[src/rtl/tabla_barrido_pkg.sv]
// Shared types and helpers for the truth-table sweeper.
// Used by the RTL and by benches that drive it.
package tabla_barrido_pkg;

    typedef enum logic [1:0] {
        IDLE = 2'd0,
        RUN  = 2'd1,
        DONE = 2'd2
    } state_t;

    // Number of vectors visited by one sweep of an n-bit input.
    function automatic int sweep_len(input int n);
        return 32'd1 << n;
    endfunction

endpackage

[src/rtl/tabla_barrido_bin2gray.sv]
// N-bit binary to reflected Gray encoder.
// Purely combinational.
module tabla_barrido_bin2gray #(
    parameter int N = 5
) (
    input  logic [N-1:0] bin,
    output logic [N-1:0] gray
);

    assign gray = bin ^ (bin >> 1);

endmodule

[src/rtl/tabla_barrido.sv]
// Exhaustive truth-table sweeper comparing two single-bit implementations.
// Steps vec through every value, dwells, counts mismatches and the first one.
module tabla_barrido
    import tabla_barrido_pkg::*;
#(
    parameter int N_IN  = 5,
    parameter int DWELL = 1,
    parameter bit GRAY  = 1'b0
) (
    input  logic            clk,
    input  logic            rst,
    input  logic            start,
    input  logic            f_a,
    input  logic            f_b,
    output logic [N_IN-1:0] vec,
    output logic            busy,
    output logic            done,
    output logic            pass,
    output logic [N_IN:0]   err_count,
    output logic            err_valid,
    output logic [N_IN-1:0] first_err
);

    localparam int DW = (DWELL > 1) ? $clog2(DWELL) : 1;
    localparam logic [DW-1:0]   DC_LAST  = DW'(DWELL - 1);
    localparam logic [N_IN-1:0] IDX_LAST = N_IN'(sweep_len(N_IN) - 1);

    state_t          state;
    logic [N_IN-1:0] idx;
    logic [DW-1:0]   dc;
    logic [N_IN-1:0] idx_next;
    logic [N_IN-1:0] enc_next;
    logic            mism;

    assign idx_next = idx + 1'b1;
    assign mism     = f_a ^ f_b;

    // Encode the next index as it is loaded into the vec register.
    generate
        if (GRAY) begin : g_gray
            tabla_barrido_bin2gray #(
                .N(N_IN)
            ) u_bin2gray (
                .bin  (idx_next),
                .gray (enc_next)
            );
        end else begin : g_bin
            assign enc_next = idx_next;
        end
    endgenerate

    // Sweep FSM with dwell counter and error capture; all outputs registered.
    always_ff @(posedge clk or posedge rst) begin
        if (rst) begin
            state     <= IDLE;
            idx       <= '0;
            dc        <= '0;
            vec       <= '0;
            busy      <= 1'b0;
            done      <= 1'b0;
            pass      <= 1'b0;
            err_count <= '0;
            err_valid <= 1'b0;
            first_err <= '0;
        end else begin
            unique case (state)
                IDLE, DONE: begin
                    if (start) begin
                        state     <= RUN;
                        idx       <= '0;
                        dc        <= '0;
                        vec       <= '0;
                        busy      <= 1'b1;
                        done      <= 1'b0;
                        pass      <= 1'b0;
                        err_count <= '0;
                        err_valid <= 1'b0;
                        first_err <= '0;
                    end
                end
                RUN: begin
                    if (dc == DC_LAST) begin
                        dc <= '0;
                        if (mism) begin
                            err_count <= err_count + 1'b1;
                            if (!err_valid) begin
                                err_valid <= 1'b1;
                                first_err <= vec;
                            end
                        end
                        if (idx == IDX_LAST) begin
                            // Last compare: vec keeps the final vector.
                            state <= DONE;
                            idx   <= '0;
                            busy  <= 1'b0;
                            done  <= 1'b1;
                            pass  <= (err_count == '0) && !mism;
                        end else begin
                            idx <= idx_next;
                            vec <= enc_next;
                        end
                    end else begin
                        dc <= dc + 1'b1;
                    end
                end
                default: state <= IDLE;
            endcase
        end
    end

endmodule

[config.mk]
export PLATFORM = ihp-sg13g2
export DESIGN_NAME = tabla_barrido
export DESIGN_NICKNAME = d
export VERILOG_FILES = /design/src/rtl/tabla_barrido_pkg.sv /design/src/rtl/tabla_barrido_bin2gray.sv /design/src/rtl/tabla_barrido.sv
export SDC_FILE = /design/constraint.sdc
export NUM_CORES = 1
export LEC_CHECK = 0
export ABC_AREA = 0
export BUFFER_PORTS_ARGS = -buffer_cell sg13g2_buf_2
export CORE_MARGIN = 18
export CORE_UTILIZATION = 58
export DETAILED_ROUTE_END_ITERATION = 16
export PLACE_DENSITY = 0.85
export SYNTH_ARGS = -nofsm -noshare
export SYNTH_HDL_FRONTEND = slang
export SYNTH_HIERARCHICAL = 1
export SYNTH_SLANG_ARGS = --single-unit
[constraint.sdc]
create_clock -name clk -period 2.3 [get_ports clk]
set_input_delay 0.23 -clock clk [delete_from_list [all_inputs] [get_ports clk]]
set_output_delay 0.23 -clock clk [all_outputs]
set_load 0.01 [all_outputs]
[ihp-sg13g2_excerpts/config.mk]
# From ihp-sg13g2/config.mk (excerpt)
# The design's config.mk overrides what is set with ?=.
export DONT_USE_CELLS += \
sg13g2_lgcp_1 \
sg13g2_sighold \
sg13g2_slgcp_1 \
sg13g2_dfrbp_2
export CORE_MARGIN ?= 17.5
export PLACE_DENSITY ?= 0.65
export MIN_ROUTING_LAYER    ?= Metal2
export MAX_ROUTING_LAYER    ?= Metal5
[ihp-sg13g2_excerpts/tech.lef]
# From ihp-sg13g2/lef/sg13g2_tech.lef (excerpt)
LAYER Metal1
  TYPE ROUTING ;
  DIRECTION HORIZONTAL ;
  PITCH 0.42 ;
  WIDTH 0.16 ;
END Metal1
LAYER Metal2
  TYPE ROUTING ;
  DIRECTION VERTICAL ;
  PITCH 0.48 ;
  WIDTH 0.20 ;
END Metal2
LAYER Metal3
  TYPE ROUTING ;
  DIRECTION HORIZONTAL ;
  PITCH 0.42 ;
  WIDTH 0.20 ;
END Metal3
LAYER Metal4
  TYPE ROUTING ;
  DIRECTION VERTICAL ;
  PITCH 0.48 ;
  WIDTH 0.20 ;
END Metal4
LAYER Metal5
  TYPE ROUTING ;
  DIRECTION HORIZONTAL ;
  PITCH 0.42 ;
  WIDTH 0.20 ;
END Metal5
# From ihp-sg13g2/lef/sg13g2_stdcell.lef (excerpt)
SITE CoreSite
  CLASS CORE ;
  SIZE 0.48 BY 3.78 ;
END CoreSite
[ihp-sg13g2_excerpts/setRC.tcl]
# From ihp-sg13g2/setRC.tcl (excerpt)
# Resistance in kohm and capacitance in pF, per um of wire. Final timing uses extracted values instead.
set_layer_rc -layer Metal2 -resistance 2.53519E-03 -capacitance 1.69121E-04
set_layer_rc -layer Metal3 -resistance 1.54329E-03 -capacitance 1.82832E-04
set_layer_rc -layer Metal4 -resistance 6.31424E-04 -capacitance 1.66454E-04
set_layer_rc -layer Metal5 -resistance 6.84051E-04 -capacitance 8.57431E-05
set_wire_rc -signal -resistance 2.07259E-03 -capacitance 1.73072E-04
set_wire_rc -clock -resistance 2.48603E-03 -capacitance 1.44812E-04
[ihp-sg13g2_excerpts/cells.lib]
/* An excerpt, not the whole library; the values are those that the flow read. Cells: for some kinds
   of gate, the type with the most instances after synthesis of run 1. Some cells of the worst setup
   path after synthesis of run 1 are included. Delay tables are given for some arcs of that path. Of
   an arc's conditions, only those that set its delay on the path are kept. The other tables are
   samples, cut to their first index points. Other cells, attributes and tables are omitted. */
/* ihp-sg13g2/lib/sg13g2_stdcell_typ_1p20V_25C.lib */
library (sg13g2_stdcell_typ_1p20V_25C) {
  delay_model : table_lookup;
  capacitive_load_unit (1,pf);
  leakage_power_unit : "1pW";
  time_unit : "1ns";
  voltage_unit : "1V";
  nom_temperature : 25;
  nom_voltage : 1.2;
  operating_conditions (sg13g2_stdcell_typ_1p20V_25C) {
    process : 1;
    temperature : 25;
    voltage : 1.2;
  }
  lu_table_template (TIMING_DELAY_7x7ds1) {
    variable_1 : input_net_transition;
    variable_2 : total_output_net_capacitance;
  }
  power_lut_template (passive_POWER_7x1ds1) {
    variable_1 : input_transition_time;
  }
  cell (sg13g2_a21o_1) {
    area : 12.7008;
    cell_leakage_power : 158.296;
    pin (X) {
      direction : "output";
      function : "((A1*A2)+B1)";
    }
    pin (A1) {
      direction : "input";
      capacitance : 0.00271758;
    }
    pin (A2) {
      direction : "input";
      capacitance : 0.00280734;
    }
    pin (B1) {
      direction : "input";
      capacitance : 0.00263163;
    }
  }
  cell (sg13g2_dfrbpq_1) {
    area : 48.9888;
    cell_leakage_power : 510.516;
    pin (Q) {
      direction : "output";
      function : "IQ";
      timing () {
        related_pin : "CLK";
        timing_sense : non_unate;
        timing_type : rising_edge;
        cell_rise (TIMING_DELAY_7x7ds1) {
          index_1 ("0.0186, 0.0966, 0.174, 0.3294, 0.6408, 1.263, 2.5074");
          index_2 ("0.001, 0.0234, 0.039, 0.0648, 0.108, 0.18, 0.3");
          values ( \
            "0.156312, 0.221556, 0.264872, 0.336742, 0.456284, 0.655461, 0.98727", \
            "0.193883, 0.259702, 0.303134, 0.374646, 0.494267, 0.693571, 1.02603", \
            "0.219552, 0.28525, 0.328671, 0.400172, 0.519756, 0.718981, 1.05283", \
            "0.258003, 0.323679, 0.367198, 0.438686, 0.558207, 0.75734, 1.0894", \
            "0.313349, 0.378983, 0.422406, 0.494019, 0.613563, 0.812697, 1.14462", \
            "0.389671, 0.455303, 0.498808, 0.570266, 0.689911, 0.889149, 1.22102", \
            "0.492522, 0.55849, 0.601935, 0.673454, 0.793027, 0.992345, 1.32417" \
          );
        }
      }
    }
    pin (CLK) {
      direction : "input";
      capacitance : 0.00276968;
      internal_power () {
        rise_power (passive_POWER_7x1ds1) {
          index_1 ("0.0186, 0.0966, 0.174");
          values ( \
            "0.0110468, 0.0106605, 0.0106869" \
          );
        }
      }
    }
    pin (D) {
      direction : "input";
      capacitance : 0.00141962;
    }
    pin (RESET_B) {
      direction : "input";
      capacitance : 0.00508666;
    }
    ff (IQ,IQN) {
      clear : "RESET_B'";
      clocked_on : "CLK";
      next_state : "D";
    }
  }
  cell (sg13g2_mux2_1) {
    area : 18.144;
    pin (X) {
      direction : "output";
      function : "(!S*A0)+(S*A1)";
      timing () {
        related_pin : "S";
        timing_sense : negative_unate;
        timing_type : combinational;
        when : "(A0 * !A1)";
        cell_fall (TIMING_DELAY_7x7ds1) {
          index_1 ("0.0186, 0.0966, 0.174, 0.3294, 0.6408, 1.263, 2.5074");
          index_2 ("0.001, 0.0234, 0.039, 0.0648, 0.108, 0.18, 0.3");
          values ( \
            "0.138607, 0.204684, 0.240811, 0.299048, 0.395457, 0.555442, 0.821987", \
            "0.171992, 0.237997, 0.274246, 0.332492, 0.428918, 0.58914, 0.855724", \
            "0.193266, 0.259153, 0.295551, 0.353757, 0.450214, 0.610351, 0.876965", \
            "0.223782, 0.289763, 0.326061, 0.384371, 0.480781, 0.640974, 0.90745", \
            "0.268417, 0.334422, 0.370815, 0.429111, 0.525507, 0.685743, 0.952196", \
            "0.330238, 0.396961, 0.433315, 0.491585, 0.588106, 0.748273, 1.01484", \
            "0.412935, 0.481315, 0.517845, 0.576458, 0.672935, 0.833431, 1.0999" \
          );
        }
      }
    }
    pin (A0) {
      direction : "input";
      capacitance : 0.00278055;
    }
    pin (A1) {
      direction : "input";
      capacitance : 0.00288461;
    }
    pin (S) {
      direction : "input";
      capacitance : 0.00505031;
    }
  }
  cell (sg13g2_o21ai_1) {
    area : 9.072;
    cell_leakage_power : 126.64;
    pin (Y) {
      direction : "output";
      function : "!((A1+A2)*B1)";
    }
    pin (A1) {
      direction : "input";
      capacitance : 0.00337155;
    }
    pin (A2) {
      direction : "input";
      capacitance : 0.0033406;
    }
    pin (B1) {
      direction : "input";
      capacitance : 0.00320963;
    }
  }
}
**Yosys cells after proc, flatten, opt, wreduce, memory -nomap -nowiden**

Cells that the tools add are included.

- Word-level logic and storage cells: 71
- Output and inout port bits: 20
- Input port bits: 5
- Register bits after elaboration: 28

- Reduce and logical (&&, ||, !) cells: 13
- $add $sub $neg: 3
- Equal/unequal tests: 9
- Multiplexer cells: 35
- Bitwise operators: 1

Operators with widths:

| cell | number |
|---|---|
| 5-bit two-way mux | 8 |
| 5-bit case mux with 2 select lines | 3 |
| 6-bit two-way mux | 3 |
| 2-bit inequality test (second input constant) | 6 |
| 6-bit case mux with 2 select lines | 1 |
| 4-bit AND reduction | 3 |
| 1-bit two-way mux | 11 |
| 1-bit case mux with 2 select lines | 5 |
| 6-bit by 1-bit adder with 6-bit output (second input constant) | 1 |
| 6-bit zero test | 1 |
| 2-bit two-way mux | 3 |
| 3-bit AND reduction | 2 |
| 5-bit by 1-bit adder with 5-bit output (second input constant) | 1 |
| 5-bit equality test (second input constant) | 1 |
| 5-bit AND reduction | 1 |
| 2-bit case mux with 2 select lines | 1 |
| 2-bit by 1-bit equality test with 1-bit output (second input constant) | 1 |
| 2-bit equality test (second input constant) | 1 |
| 2-bit zero test | 1 |
| 2-bit AND reduction | 1 |
| 2-bit nonzero test | 1 |
| 2-bit OR reduction | 1 |
| 1-bit adder (second input constant) | 1 |
| 1-bit logical AND | 1 |
| 2 further kinds | 2 |

**Longest topological paths before layout**

Gate-level depths: netlist of run 1.

- Depth after elaboration: 6
- Gate-level depth with buffers: 5

**Worst setup path after synthesis of run 1**

OpenSTA, ideal clock, no wires.

- Path kind: register -> register
- From: register idx[0]
- To: register pass
- Path buffers: 0
- Arrival time: 0.798 ns
- Library setup time: 0.122 ns
- Stages on the path, launching flop included: 5
- Setup slack: 1.380 ns
- Cells stage by stage: dfrbpq_1 and4_2 nand3_1 nand2_1 mux2_1

- Cells in the longest elaborated chain, start to end: 3

RTL lines:

| element | line | source |
|---|---|---|
| start: declaration | tabla_barrido.sv:29 | `logic [N_IN-1:0] idx;` |
| start signal: assignment | tabla_barrido.sv:99 | `idx <= idx_next;` |
| 5-bit equality test | tabla_barrido.sv:91 | `if (idx == IDX_LAST) begin` |
| 2-bit inequality test (no line) | - |  |
| 4-bit AND reduction (no line) | - |  |
| end signal: assignment | tabla_barrido.sv:97 | `pass <= (err_count == '0) && !mism;` |
| end: declaration | tabla_barrido.sv:18 | `output logic pass,` |

Every way passes these cells.
A chain may end at the register's enable or synchronous reset.

**Worst setup path in the final report of run 1**

- From: register state[0]
- To: register pass

- Cells in the longest elaborated chain, start to end: 4
- Elaborated cells on any way between the ends: 10

RTL lines:

| element | line | source |
|---|---|---|
| start: declaration | tabla_barrido.sv:28 | `state_t state;` |
| start signal: assignment | tabla_barrido.sv:55 | `state <= IDLE;` |
| start signal: assignment | tabla_barrido.sv:69 | `state <= RUN;` |
| start signal: assignment | tabla_barrido.sv:93 | `state <= DONE;` |
| 2-bit equality test or 2-bit zero test (tied branches) | tabla_barrido.sv:66 | `unique case (state)` |
| 2-bit OR reduction | tabla_barrido.sv:66 |  |
| 2-bit inequality test (no line) or 2-bit nonzero test (tied branches) | - |  |
| 4-bit AND reduction (no line) | - |  |

Parallel ways exist; a longest one is shown, timed or not.

**Cells and area after synthesis of run 1, for the excerpt's cell types**

Cells by type:

| cell | number | area of all instances (um2) |
|---|---|---|
| dfrbpq_1 | 27 | 1322.7 |
| a21o_1 | 16 | 203.2 |
| o21ai_1 | 13 | 117.9 |
| mux2_1 | 2 | 36.3 |
| types not in the excerpt (20) | 63 | 606.0 |
| total | 121 | 2286.1 |

**Worst setup path after synthesis of run 1, arc by arc**

OpenSTA, ideal clock, no wires.

- Path kind: register -> register
- Launch clock arrival: 0.0000 ns

Arcs:

| cell | arc | edges | slew at the input (ns) | fanout | output load (pF) | cell delay (ns) |
|---|---|---|---|---|---|---|
| dfrbpq_1 | CLK to Q | rise to rise | 0.0000 | 7 | 0.0225 | 0.2099 |
| and4_2 | D to X | rise to rise | 0.0997 | 4 | 0.0123 | 0.2220 |
| nand3_1 | C to Y | rise to fall | 0.0603 | 4 | 0.0119 | 0.1380 |
| nand2_1 | B to Y | fall to rise | 0.1244 | 1 | 0.0051 | 0.0734 |
| mux2_1 | S to X | rise to fall | 0.0541 | 1 | 0.0014 | 0.1550 |

- Arrival time: 0.7982 ns
- Data required time: 2.1782 ns
- Setup slack: 1.3799 ns

==> metrics.txt, run 1 <==
cells on worst reg2reg path 5; Metal3 Use GR 0.07624; largest net degree at the start of global routing 9; H-tree lvl count 2; overall global routing resource usage 0.05948; Yosys warning total 3; max-fanout violation count 0; initial antenna violation count 0; pre-CTS setup slack 1.152 ns; n_taps 0; largest cells by area after synthesis dfrbpq_1, a21o_1, o21ai_1, nand2_1, and2_1; DIE AREA 9757 µm²; DRC 0; vias in the first global route 955; Post-DRT Antenna Nets 0; Post-Route WL 3854 µm; Pwr Total 1.483 mW; worst reg2reg path endpoint pass$_DFFE_PP0P_; clk sinks 27; Setup crit end kind flip-flop; post-CTS sizing 0; clk slew on worst S/H paths 0.07 ns; core area 3774 µm²; post-CTS setup repair buffer count 0; setup violators final 0; area leader, netlist dfrbpq_1; Net Count, Synth 126; Max Cap Viol 0; Setup crit start state[0]$_DFFE_PP0P_; CTS Root Cell buf_2; Iteration-0 DRC Markers 102; worst IR drop on VDD 3.434 mV; Final Net Count 160; die height 98.78 µm; top cells by count, synth dfrbpq_1, a21o_1, o21ai_1, nand2_1, and2_1; TritonCTS clock tree done; #FFs+latches synth 27; WP data required 2.39 ns; Syn Area/Cell 18.89 µm²; Arr. time, crit path 1.25 ns; FF-to-FF setup slack 1.14 ns; first-pass GRT wire length 6062 µm; Synth Cell Area 2286 µm²; Hold-fix buffers, CTS 0; GRT Metal4 Usage 0; sequential share of the synthesized area 0.5786; Worst Tran Pin Value 0.2245 ns; pwr dens 579.6 nW/µm²; Initial Utilization 0.6058; Non-Filler Instances 154; DR pass1 iterations 4; setup ws final 1.137 ns; Pleak 86.43 nW; CTS Buf Count 5; diode count 0; min Tclk post-route 1.163 ns; Max clock buf depth 2; Setup crit end pass$_DFFE_PP0P_; layout cell share with drive strength beyond 1 0.2273; Worst-Skew Late Latency 0.20 ns; RSZ-0062 raised after global routing no; Ports 25; CP max FO 6; Post-Synthesis Cells 121; via count 956; Startpoint Class flip-flop; global route total overflow 0; I/O Buffers 24; Inst Count DP 148; Die W 98.78 µm; Synth top area share 0.5786; Detailed Place HPWL 3081 µm; routability cong. 0.4355; Slew Viols, Final 0; Final Skew 0.004075 ns; setup_tns 0 ns; Post-synth top flop dfrbpq_1; Hold Crit Class primary input to flip-flop; Final Hold Fails 0; synthesis-to-layout area growth 11.90%; HP Start start; Distinct cells, synth 24; Setup CP Type flip-flop to flip-flop; global route hottest layer Metal2; origin of the critical flop-to-flop path state[0]$_DFFE_PP0P_; max_slew headroom 0.9105; Vias/cell 6.208; FILL cells 200; cell with the most instances after synthesis dfrbpq_1; Metal2 Use GR 0.1747; Max Fclk 0.8597 GHz; wire length per cell 25.03 µm; Rows 16; fin crit share 0.5057; status completed
-- worst max-delay path, stage by stage (launching register included) --
cell	delay, ns
dfrbpq_1	0.23
nor2b_2	0.19
buf_1	0.17
nand3_1	0.22
nand2_1	0.09
mux2_1	0.16
-- sequential cells by signal, summed over array words and instances, names as in the netlist --
name,flops
idx,5
done,1
busy,1
state,2
err_count,6
vec,5
first_err,5
pass,1
err_valid,1
-- placed cells by master, fill, tap and decap left out --
cell type	instances
and3_1	1
buf_1	5
nor2_1	6
dfrbpq_1	27
nor2b_2	2
and4_2	1
nor4_1	1
nor2_2	2
nand2b_1	3
nand3_1	5
a21oi_1	4
nor3_2	1
mux2_1	2
and2_1	7
o21ai_1	13
inv_1	6
xnor2_1	3
xor2_1	3
a21o_1	16
nand4_1	2
or2_1	1
nor3_1	4
buf_2	29
nand2_1	10
-- report_power, final --
part           total, mW  internal (mW)  switching (mW)
Combinational      0.394          0.194           0.199
Sequential         0.957          0.859          0.0977
Clock              0.133         0.0450          0.0875
Total               1.48           1.10           0.385
-- worst min path at each step --
| stage | endpoint | slack, ns | depth (start not counted) |
|---|---|---|---|
| final | state[1]$_DFFE_PP0P_ | 0.18 | 2 |
| after global routing | state[1]$_DFFE_PP0P_ | 0.16 | 2 |
| after CTS | state[1]$_DFFE_PP0P_ | 0.18 | 2 |
| after detailed placement | busy$_DFFE_PP0P_ | 0.31 | 1 |
| after global placement | done$_DFFE_PP0P_ | 0.29 | 2 |
| after floorplan | state[1]$_DFFE_PP0P_ | 0.29 | 2 |
-- metal layers --
metal	wire length, µm	vias up
Metal2	2349	427
Metal1	-	507
Metal5	0	-
Metal3	1384	22
Metal4	120	0
-- cell type report --
type                    instances  area, µm²  area share
clock buffers                   5      45.36     0.01773
multi-input cells              87      903.6      0.3532
flip-flops and latches         27       1323      0.5170
clock inverters                 1      5.443    0.002128
inverters                       5      27.22     0.01064
repair buffers                 29      254.0     0.09929
-- metrics by stage --
step / area (µm²) / utilization / hold WS [ns]
floorplan: 2286 / - / 0.2944
global placement: 2508 / 0.6644 / 0.2915
detailed placement: 2508 / 0.6644 / 0.3060
CTS: 2558 / 0.6779 / 0.1753
global route: 2558 / 0.6779 / 0.1641
finish: 2558 / 0.6779 / 0.1839
-- cell families after synthesis --
| family | after synthesis | share of synthesized area |
|---|---|---|
| flops | 27 | 0.5786 |
| compound gates | 33 | 0.1563 |
| buf+inv | 7 | 0.02619 |
| xor+xnor | 6 | 0.03810 |
| simple gates | 46 | 0.1849 |
| mux | 2 | 0.01587 |
No activity file was read; power rests on OpenSTA's default activity.
==> run 2: changes to the inputs <==
CORE_UTILIZATION = 49   (was 58)
PLACE_DENSITY = 0.76   (was 0.85)
clock period = 0.95 ns   (was 2.3 ns; I/O delays follow)
==> metrics.txt, run 2 (synthesis results as in run 1) <==
Pleak 117.8 nW (+36%); fin crit share 0.9648 (+0.4591); critical path depth in cells 4 (-1); Arr. time, crit path 1.02 ns (-0.23 ns); CTS Root Cell buf_2; Die W 104.3 µm (+5.6%); Rows 17 (+1); Iteration-0 DRC Markers 101 (-0.98%); vias in the first global route 1014 (+6.2%); worst IR drop on VDD 13.33 mV (+290%); overall global routing resource usage 0.05249 (-0.006992); Hold-fix buffers, CTS 0 (unchanged); routability cong. 0.4366 (+0.25%); FILL cells 223 (+12%); Metal2 wire length 2344 µm (-0.21%); Initial Utilization 0.5257 (-0.08011); Detailed Place HPWL 2961 µm (-3.9%); die height 104.3 µm (+5.6%); max_slew headroom 0.9107 (about the same); Final Hold Fails 0 (unchanged); largest net degree at the start of global routing 9 (unchanged); TritonCTS clock tree done; first-pass GRT wire length 6256 µm (+3.2%); commonest non-fill, non-tap cells in the layout buf_2, dfrbpq_1, a21o_1; H-tree lvl count 2 (unchanged); CTS Buf Count 5 (unchanged); max-fanout violation count 0 (unchanged); cells on worst reg2reg path 4 (-1); routed length on Metal4 189 µm (+57%); Inst Count DP 157 (+6.1%); DIE AREA 10880 µm² (+11%); pwr dens 1375 nW/µm² (+140%); Slew Viols, Final 0 (unchanged); Post-Route WL 4027 µm (+4.5%); DRC 0 (unchanged); Setup CP Type flip-flop to flip-flop; global route total overflow 0 (unchanged); n_taps 0 (unchanged); Post-DRT Antenna Nets 0 (unchanged); Setup crit end kind flip-flop; Ports 25 (unchanged); Max Cap Viol 0 (unchanged); Worst-Skew Late Latency 0.21 ns (about the same); max FFs per register 6 (unchanged); WP data required 1.05 ns (-1.34 ns); Hold Crit Class primary input to flip-flop; core area 4349 µm² (+15%); Non-Filler Instances 168 (+9.1%); diode count 0 (unchanged); synthesis-to-layout area growth 18.41%; status completed; I/O Buffers 24 (unchanged); delay-heaviest family, CP simple AND/OR/NAND/NOR gates; Max Fclk 1.091 GHz (+27%); RSZ-0062 raised after global routing yes; via count 991 (+3.7%); initial antenna violation count 0 (unchanged); CP max FO 5 (-1); clk slew on worst S/H paths 0.08 ns (about the same); min Tclk post-route 0.9166 ns (-0.2467 ns); layout cell share with drive strength beyond 1 0.3095 (+0.08225); Reg with most FFs err_count; Metal3 routed WL 1493 µm (+7.9%); crit-path max cell delay 0.22 ns (about the same); DR pass1 iterations 4 (unchanged); worst hold margin 0.04770 ns (-0.1362 ns); critical path, cell by cell and4_2 -> a21oi_1 -> nor2_2 -> a21o_1; Worst Tran Pin Value 0.2239 ns (-0.0005846 ns); CP max-delay cell and4_2; Critical path buffers and inverters 0 (-1); most common cell after layout, fill and taps aside buf_2; Startpoint Class flip-flop; setup violators final 0 (unchanged); hold path cells 2 (unchanged); Max clock buf depth 2 (unchanged); Final Skew 0.01442 ns (+0.01034 ns); wire length per cell 23.97 µm (-4.2%); clk sinks 27 (unchanged); Final Net Count 174 (+8.8%); Vias/cell 5.899 (-5.0%)
==> run 2: changes by cell type in the layout (fill, tap and decap cells not counted), sizes merged <==
cell  before  now
buf       34   48
==> run 2: final timing paths <==
| kind | slack [ns] | endpoint | start |
|---|---|---|---|
| min | 0.05 | state[1]$_DFFE_PP0P_ | start |
| min in group asynchronous | 0.21 | first_err[2]$_DFFE_PP0P_ | rst |
| min reg2reg | 0.32 | done$_DFFE_PP0P_ | done$_DFFE_PP0P_ |
| max | 0.03 | vec[0]$_DFFE_PP0P_ | idx[0]$_DFFE_PP0P_ |
| max reg2reg | 0.03 | vec[0]$_DFFE_PP0P_ | idx[0]$_DFFE_PP0P_ |
| max in group asynchronous | 0.55 | err_count[4]$_DFFE_PP0P_ | rst |
==> run 2: timing repair <==
| item | 4_1_cts | 5_1_grt |
|---|---|---|
| cloned | 0 | 0 |
| setup endpoints to repair | 1 | 19 |
| pin swaps | 0 | 11 |
| setup buffers | 2 | 3 |
| resized for setup | 0 | 13 |
==> run 2: layout make-up <==
cell class	count	area [µm²]	area share
timing repair buffer	43	372.0	0.1374
multi-input combinational	87	930.8	0.3438
clock inverter	1	5.443	0.002011
sequential	27	1326	0.4899
inverter	5	27.22	0.01005
clock buffer	5	45.36	0.01676
==> run 2: metrics by stage <==
| stage | total power, mW | TNS [ns] | util | cell area [µm²] | setup WS (ns) |
|---|---|---|---|---|---|
| 5_1_grt | 3.938 | -0.02723 | 0.6224 | 2707 | -0.01239 |
| 4_1_cts | 3.671 | 0 | 0.6083 | 2645 | 0.02945 |
| 3_5_place_dp | 3.345 | 0 | 0.5928 | 2578 | 0.01416 |
| 3_3_place_gp | 3.306 | 0 | 0.5928 | 2578 | 0.02734 |
| 6_report | 3.722 | 0 | 0.6224 | 2707 | 0.03343 |
| 2_1_floorplan | 2.917 | 0 | - | 2286 | 0.02992 |
==> run 2: metal layers <==
| metal | GRT usage | vias to the layer above | share of wire |
|---|---|---|---|
| Metal1 | - | 536 | - |
| Metal2 | 0.1476 | 419 | 0.58 |
| Metal3 | 0.07239 | 36 | 0.37 |
| Metal4 | 0 | 0 | 0.047 |
| Metal5 | 0 | - | 0 |
==> run 2: power by group <==
group	internal [mW]	switching, mW
logic	0.561	0.576
registers	2.08	0.160
clock network	0.110	0.235
==> run 3: changes to the inputs <==
ABC_AREA = 1   (was 0)
==> metrics.txt, run 3 <==
status completed; largest net degree at the start of global routing 9 (unchanged); Final Hold Fails 0 (unchanged); synthesis-to-layout area growth 16.86%; Metal3 routed WL 1637 µm (+9.6%); Synth Cell Area 2292 µm² (+0.24%); HP Start start; Worst Tran Pin Value 0.1808 ns (-0.04317 ns); vias in the first global route 1038 (+2.4%); most used cell, CP buf_1; Hold-fix buffers, CTS 0 (unchanged); Hold Path Sink state[1]$_DFFE_PP0P_; Comb pwr share 0.331 (+0.026); clk slew on worst S/H paths 0.07 ns (about the same); Int Pwr 2.861 mW (+4.0%); cells on worst reg2reg path 6 (+2); DIE AREA 10900 µm² (+0.15%); Metal2 wire length 2085 µm (-11%); cell with the most instances after synthesis nand2_1; largest cells by area after synthesis dfrbpq_1, nand2_1, nand3_1, o21ai_1, inv_1; final core utilization 0.6158 (-0.006675); Slew Viols, Final 0 (unchanged); pre-CTS setup slack 0.05067 ns (+0.03650 ns); critical path, cell by cell nand2_2 -> nor3_2 -> nand3_1 -> buf_1 -> buf_1 -> o21ai_1; Inst Count DP 175 (+11%); Net Count, Synth 149 (+18%); first-pass GRT wire length 6062 µm (-3.1%); sequential share of power 0.587 (-0.015); commonest non-fill, non-tap cells in the layout nand2_1, buf_2, dfrbpq_1; I/O Buffers 24 (unchanged); Post-Route WL 3849 µm (-4.4%); setup violators final 0 (unchanged); origin of the critical flop-to-flop path idx[0]$_DFFE_PP0P_; Initial Utilization 0.5269 (+0.001252); Max Cap Viol 0 (unchanged); min Tclk post-route 0.8974 ns (-0.01916 ns); routability cong. 0.4716 (+8.0%); Vias/cell 5.603 (-5.0%); core area 4349 µm² (unchanged); sequential share of the synthesized area 0.5772 (-0.001374); Final Skew 0.009874 ns (-0.004543 ns); Syn Area/Cell 15.91 µm² (-16%); Switching Share 0.2964 (+0.03550); H-tree lvl count 2 (unchanged); diode count 0 (unchanged); Max Fclk 1.114 GHz (+2.1%); max-fanout violation count 0 (unchanged); clk sinks 27 (unchanged); hold path cells 4 (+2); FF-to-FF setup slack 0.05 ns (+0.02 ns); Ports 25 (unchanged); most common cell after layout, fill and taps aside nand2_1; max FFs per register 6 (unchanged); Worst-Skew Late Latency 0.21 ns (about the same); Post-DRT Antenna Nets 0 (unchanged); worst IR drop on VDD 22.25 mV (+67%); Yosys warning total 3 (unchanged); Post-synth top flop dfrbpq_1; Max clock buf depth 2 (unchanged); CP max-delay cell dfrbpq_1; initial antenna violation count 0 (unchanged); WP data required 1.03 ns (-0.02 ns); Post-Synthesis Cells 144 (+19%); Iteration-0 DRC Markers 43 (-57%); Sw Pwr 1.205 mW (+24%); Distinct cells, synth 20 (-17%); Non-Filler Instances 189 (+13%); n_taps 0 (unchanged); CTS Buf Count 5 (unchanged); wire length per cell 20.37 µm (-15%); Reg with most FFs err_count; Rows 17 (unchanged); max_slew headroom 0.9279 (+0.01722); Setup crit end kind flip-flop; Pleak 116.8 nW (-0.84%); Hold Crit Class primary input to flip-flop; die height 104.4 µm (about the same); worst hold margin 0.09595 ns (+0.04825 ns); global route total overflow 0 (unchanged); via count 1059 (+6.9%); Setup CP Type flip-flop to flip-flop; Arr. time, crit path 0.98 ns (-0.04 ns); Final Net Count 195 (+12%); Critical path buffers and inverters 2 (+2); CTS Root Cell buf_2; setup ws final 0.05259 ns (+0.01916 ns); pwr dens 1518 nW/µm² (+10%); area leader, netlist dfrbpq_1; layout cell share with drive strength beyond 1 0.2540 (-0.05556); DRC 0 (unchanged); top cells by count, synth nand2_1, dfrbpq_1, nand3_1, inv_1, o21ai_1; overall global routing resource usage 0.05191 (-0.0005789); TritonCTS clock tree done; DR pass1 iterations 4 (unchanged); fin crit share 0.9446 (-0.02017); delay-heaviest family, CP simple AND/OR/NAND/NOR gates; worst reg2reg path endpoint done$_DFFE_PP0P_; Detailed Place HPWL 2981 µm (+0.69%); clock power share 0.082 (-0.011); CP max FO 3 (-2); Die W 104.4 µm (about the same); routed length on Metal4 126 µm (-33%); #FFs+latches synth 27 (unchanged); Synth top area share 0.5772 (-0.001374); Startpoint Class flip-flop; crit-path max cell delay 0.23 ns (about the same)
-- run 3: cell count changes after synthesis, moves of 3 or more --
cell	change
xnor2_1	-3
nor2b_1	+6
nand2_1	+28
and2_1	-7
inv_1	+11
nand2_2	+4
nor3_1	-3
o21ai_1	-3
a21o_1	-14
nand3_1	+18
-- run 3: metal layers --
layer	track usage	part of all wire	up-vias
Metal1	-	-	575
Metal2	0.1386	0.54	459
Metal3	0.07540	0.43	25
Metal5	0	0	-
Metal4	0.002250	0.033	0
-- run 3: worst min-delay path, cell delays in order --
cell and delay, ns:
buf_2 0.05, inv_1 0.03, nand3_1 0.04, nand2_1 0.05
-- run 3: layout make-up --
class	instances	area [µm²]
inverter	19	116.1
multi-input combinational	96	838.3
timing repair buffer	41	346.6
clock buffer	5	45.36
sequential	27	1326
fill	243	1671
clock inverter	1	5.443
-- run 3: kinds of logic (layout without fill, tap and decap cells) --
| kind of cell | count (synthesis) | count (layout) | synth area share |
|---|---|---|---|
| simple gates | 81 | 81 | 0.2945 |
| compound gates | 14 | 14 | 0.05859 |
| flops | 27 | 27 | 0.5772 |
| buf+inv | 21 | 66 | 0.06334 |
| xor+xnor | 1 | 1 | 0.006334 |
-- run 3: worst max path at each step --
| stage | start | endpoint | depth (start not counted) |
|---|---|---|---|
| 3_3_place_gp | state[0]$_DFFE_PP0P_ | err_count[4]$_DFFE_PP0P_ | 5 |
| 4_1_cts | idx[0]$_DFFE_PP0P_ | done$_DFFE_PP0P_ | 5 |
| 3_5_place_dp | idx[0]$_DFFE_PP0P_ | done$_DFFE_PP0P_ | 5 |
| 5_1_grt | idx[0]$_DFFE_PP0P_ | vec[2]$_DFFE_PP0P_ | 6 |
| 6_report | idx[0]$_DFFE_PP0P_ | done$_DFFE_PP0P_ | 6 |
| 2_1_floorplan | state[0]$_DFFE_PP0P_ | pass$_DFFE_PP0P_ | 7 |
-- run 3: timing repair --
item	CTS	global route
resized for setup	0	7
setup endpoints to repair	0	20
setup buffers	0	8
-- run 3: metrics by stage --
step	total power, mW	setup TNS, ns	instance area, µm²
final	4.066	0	2678
after global routing	4.334	-0.1024	2678
after CTS	4.016	0	2598
after detailed placement	3.698	0	2547
after global placement	3.647	0	2547
after floorplan	3.218	0	2292
-- run 3: power groups by stage --
stage | combinational, mW | sequential (mW) | clock (mW)
global placement | 1.25 | 2.40 | 0
CTS | 1.29 | 2.37 | 0.348
detailed placement | 1.29 | 2.41 | 0
global route | 1.52 | 2.42 | 0.386
finish | 1.35 | 2.39 | 0.334
floorplan | 0.765 | 2.45 | 0
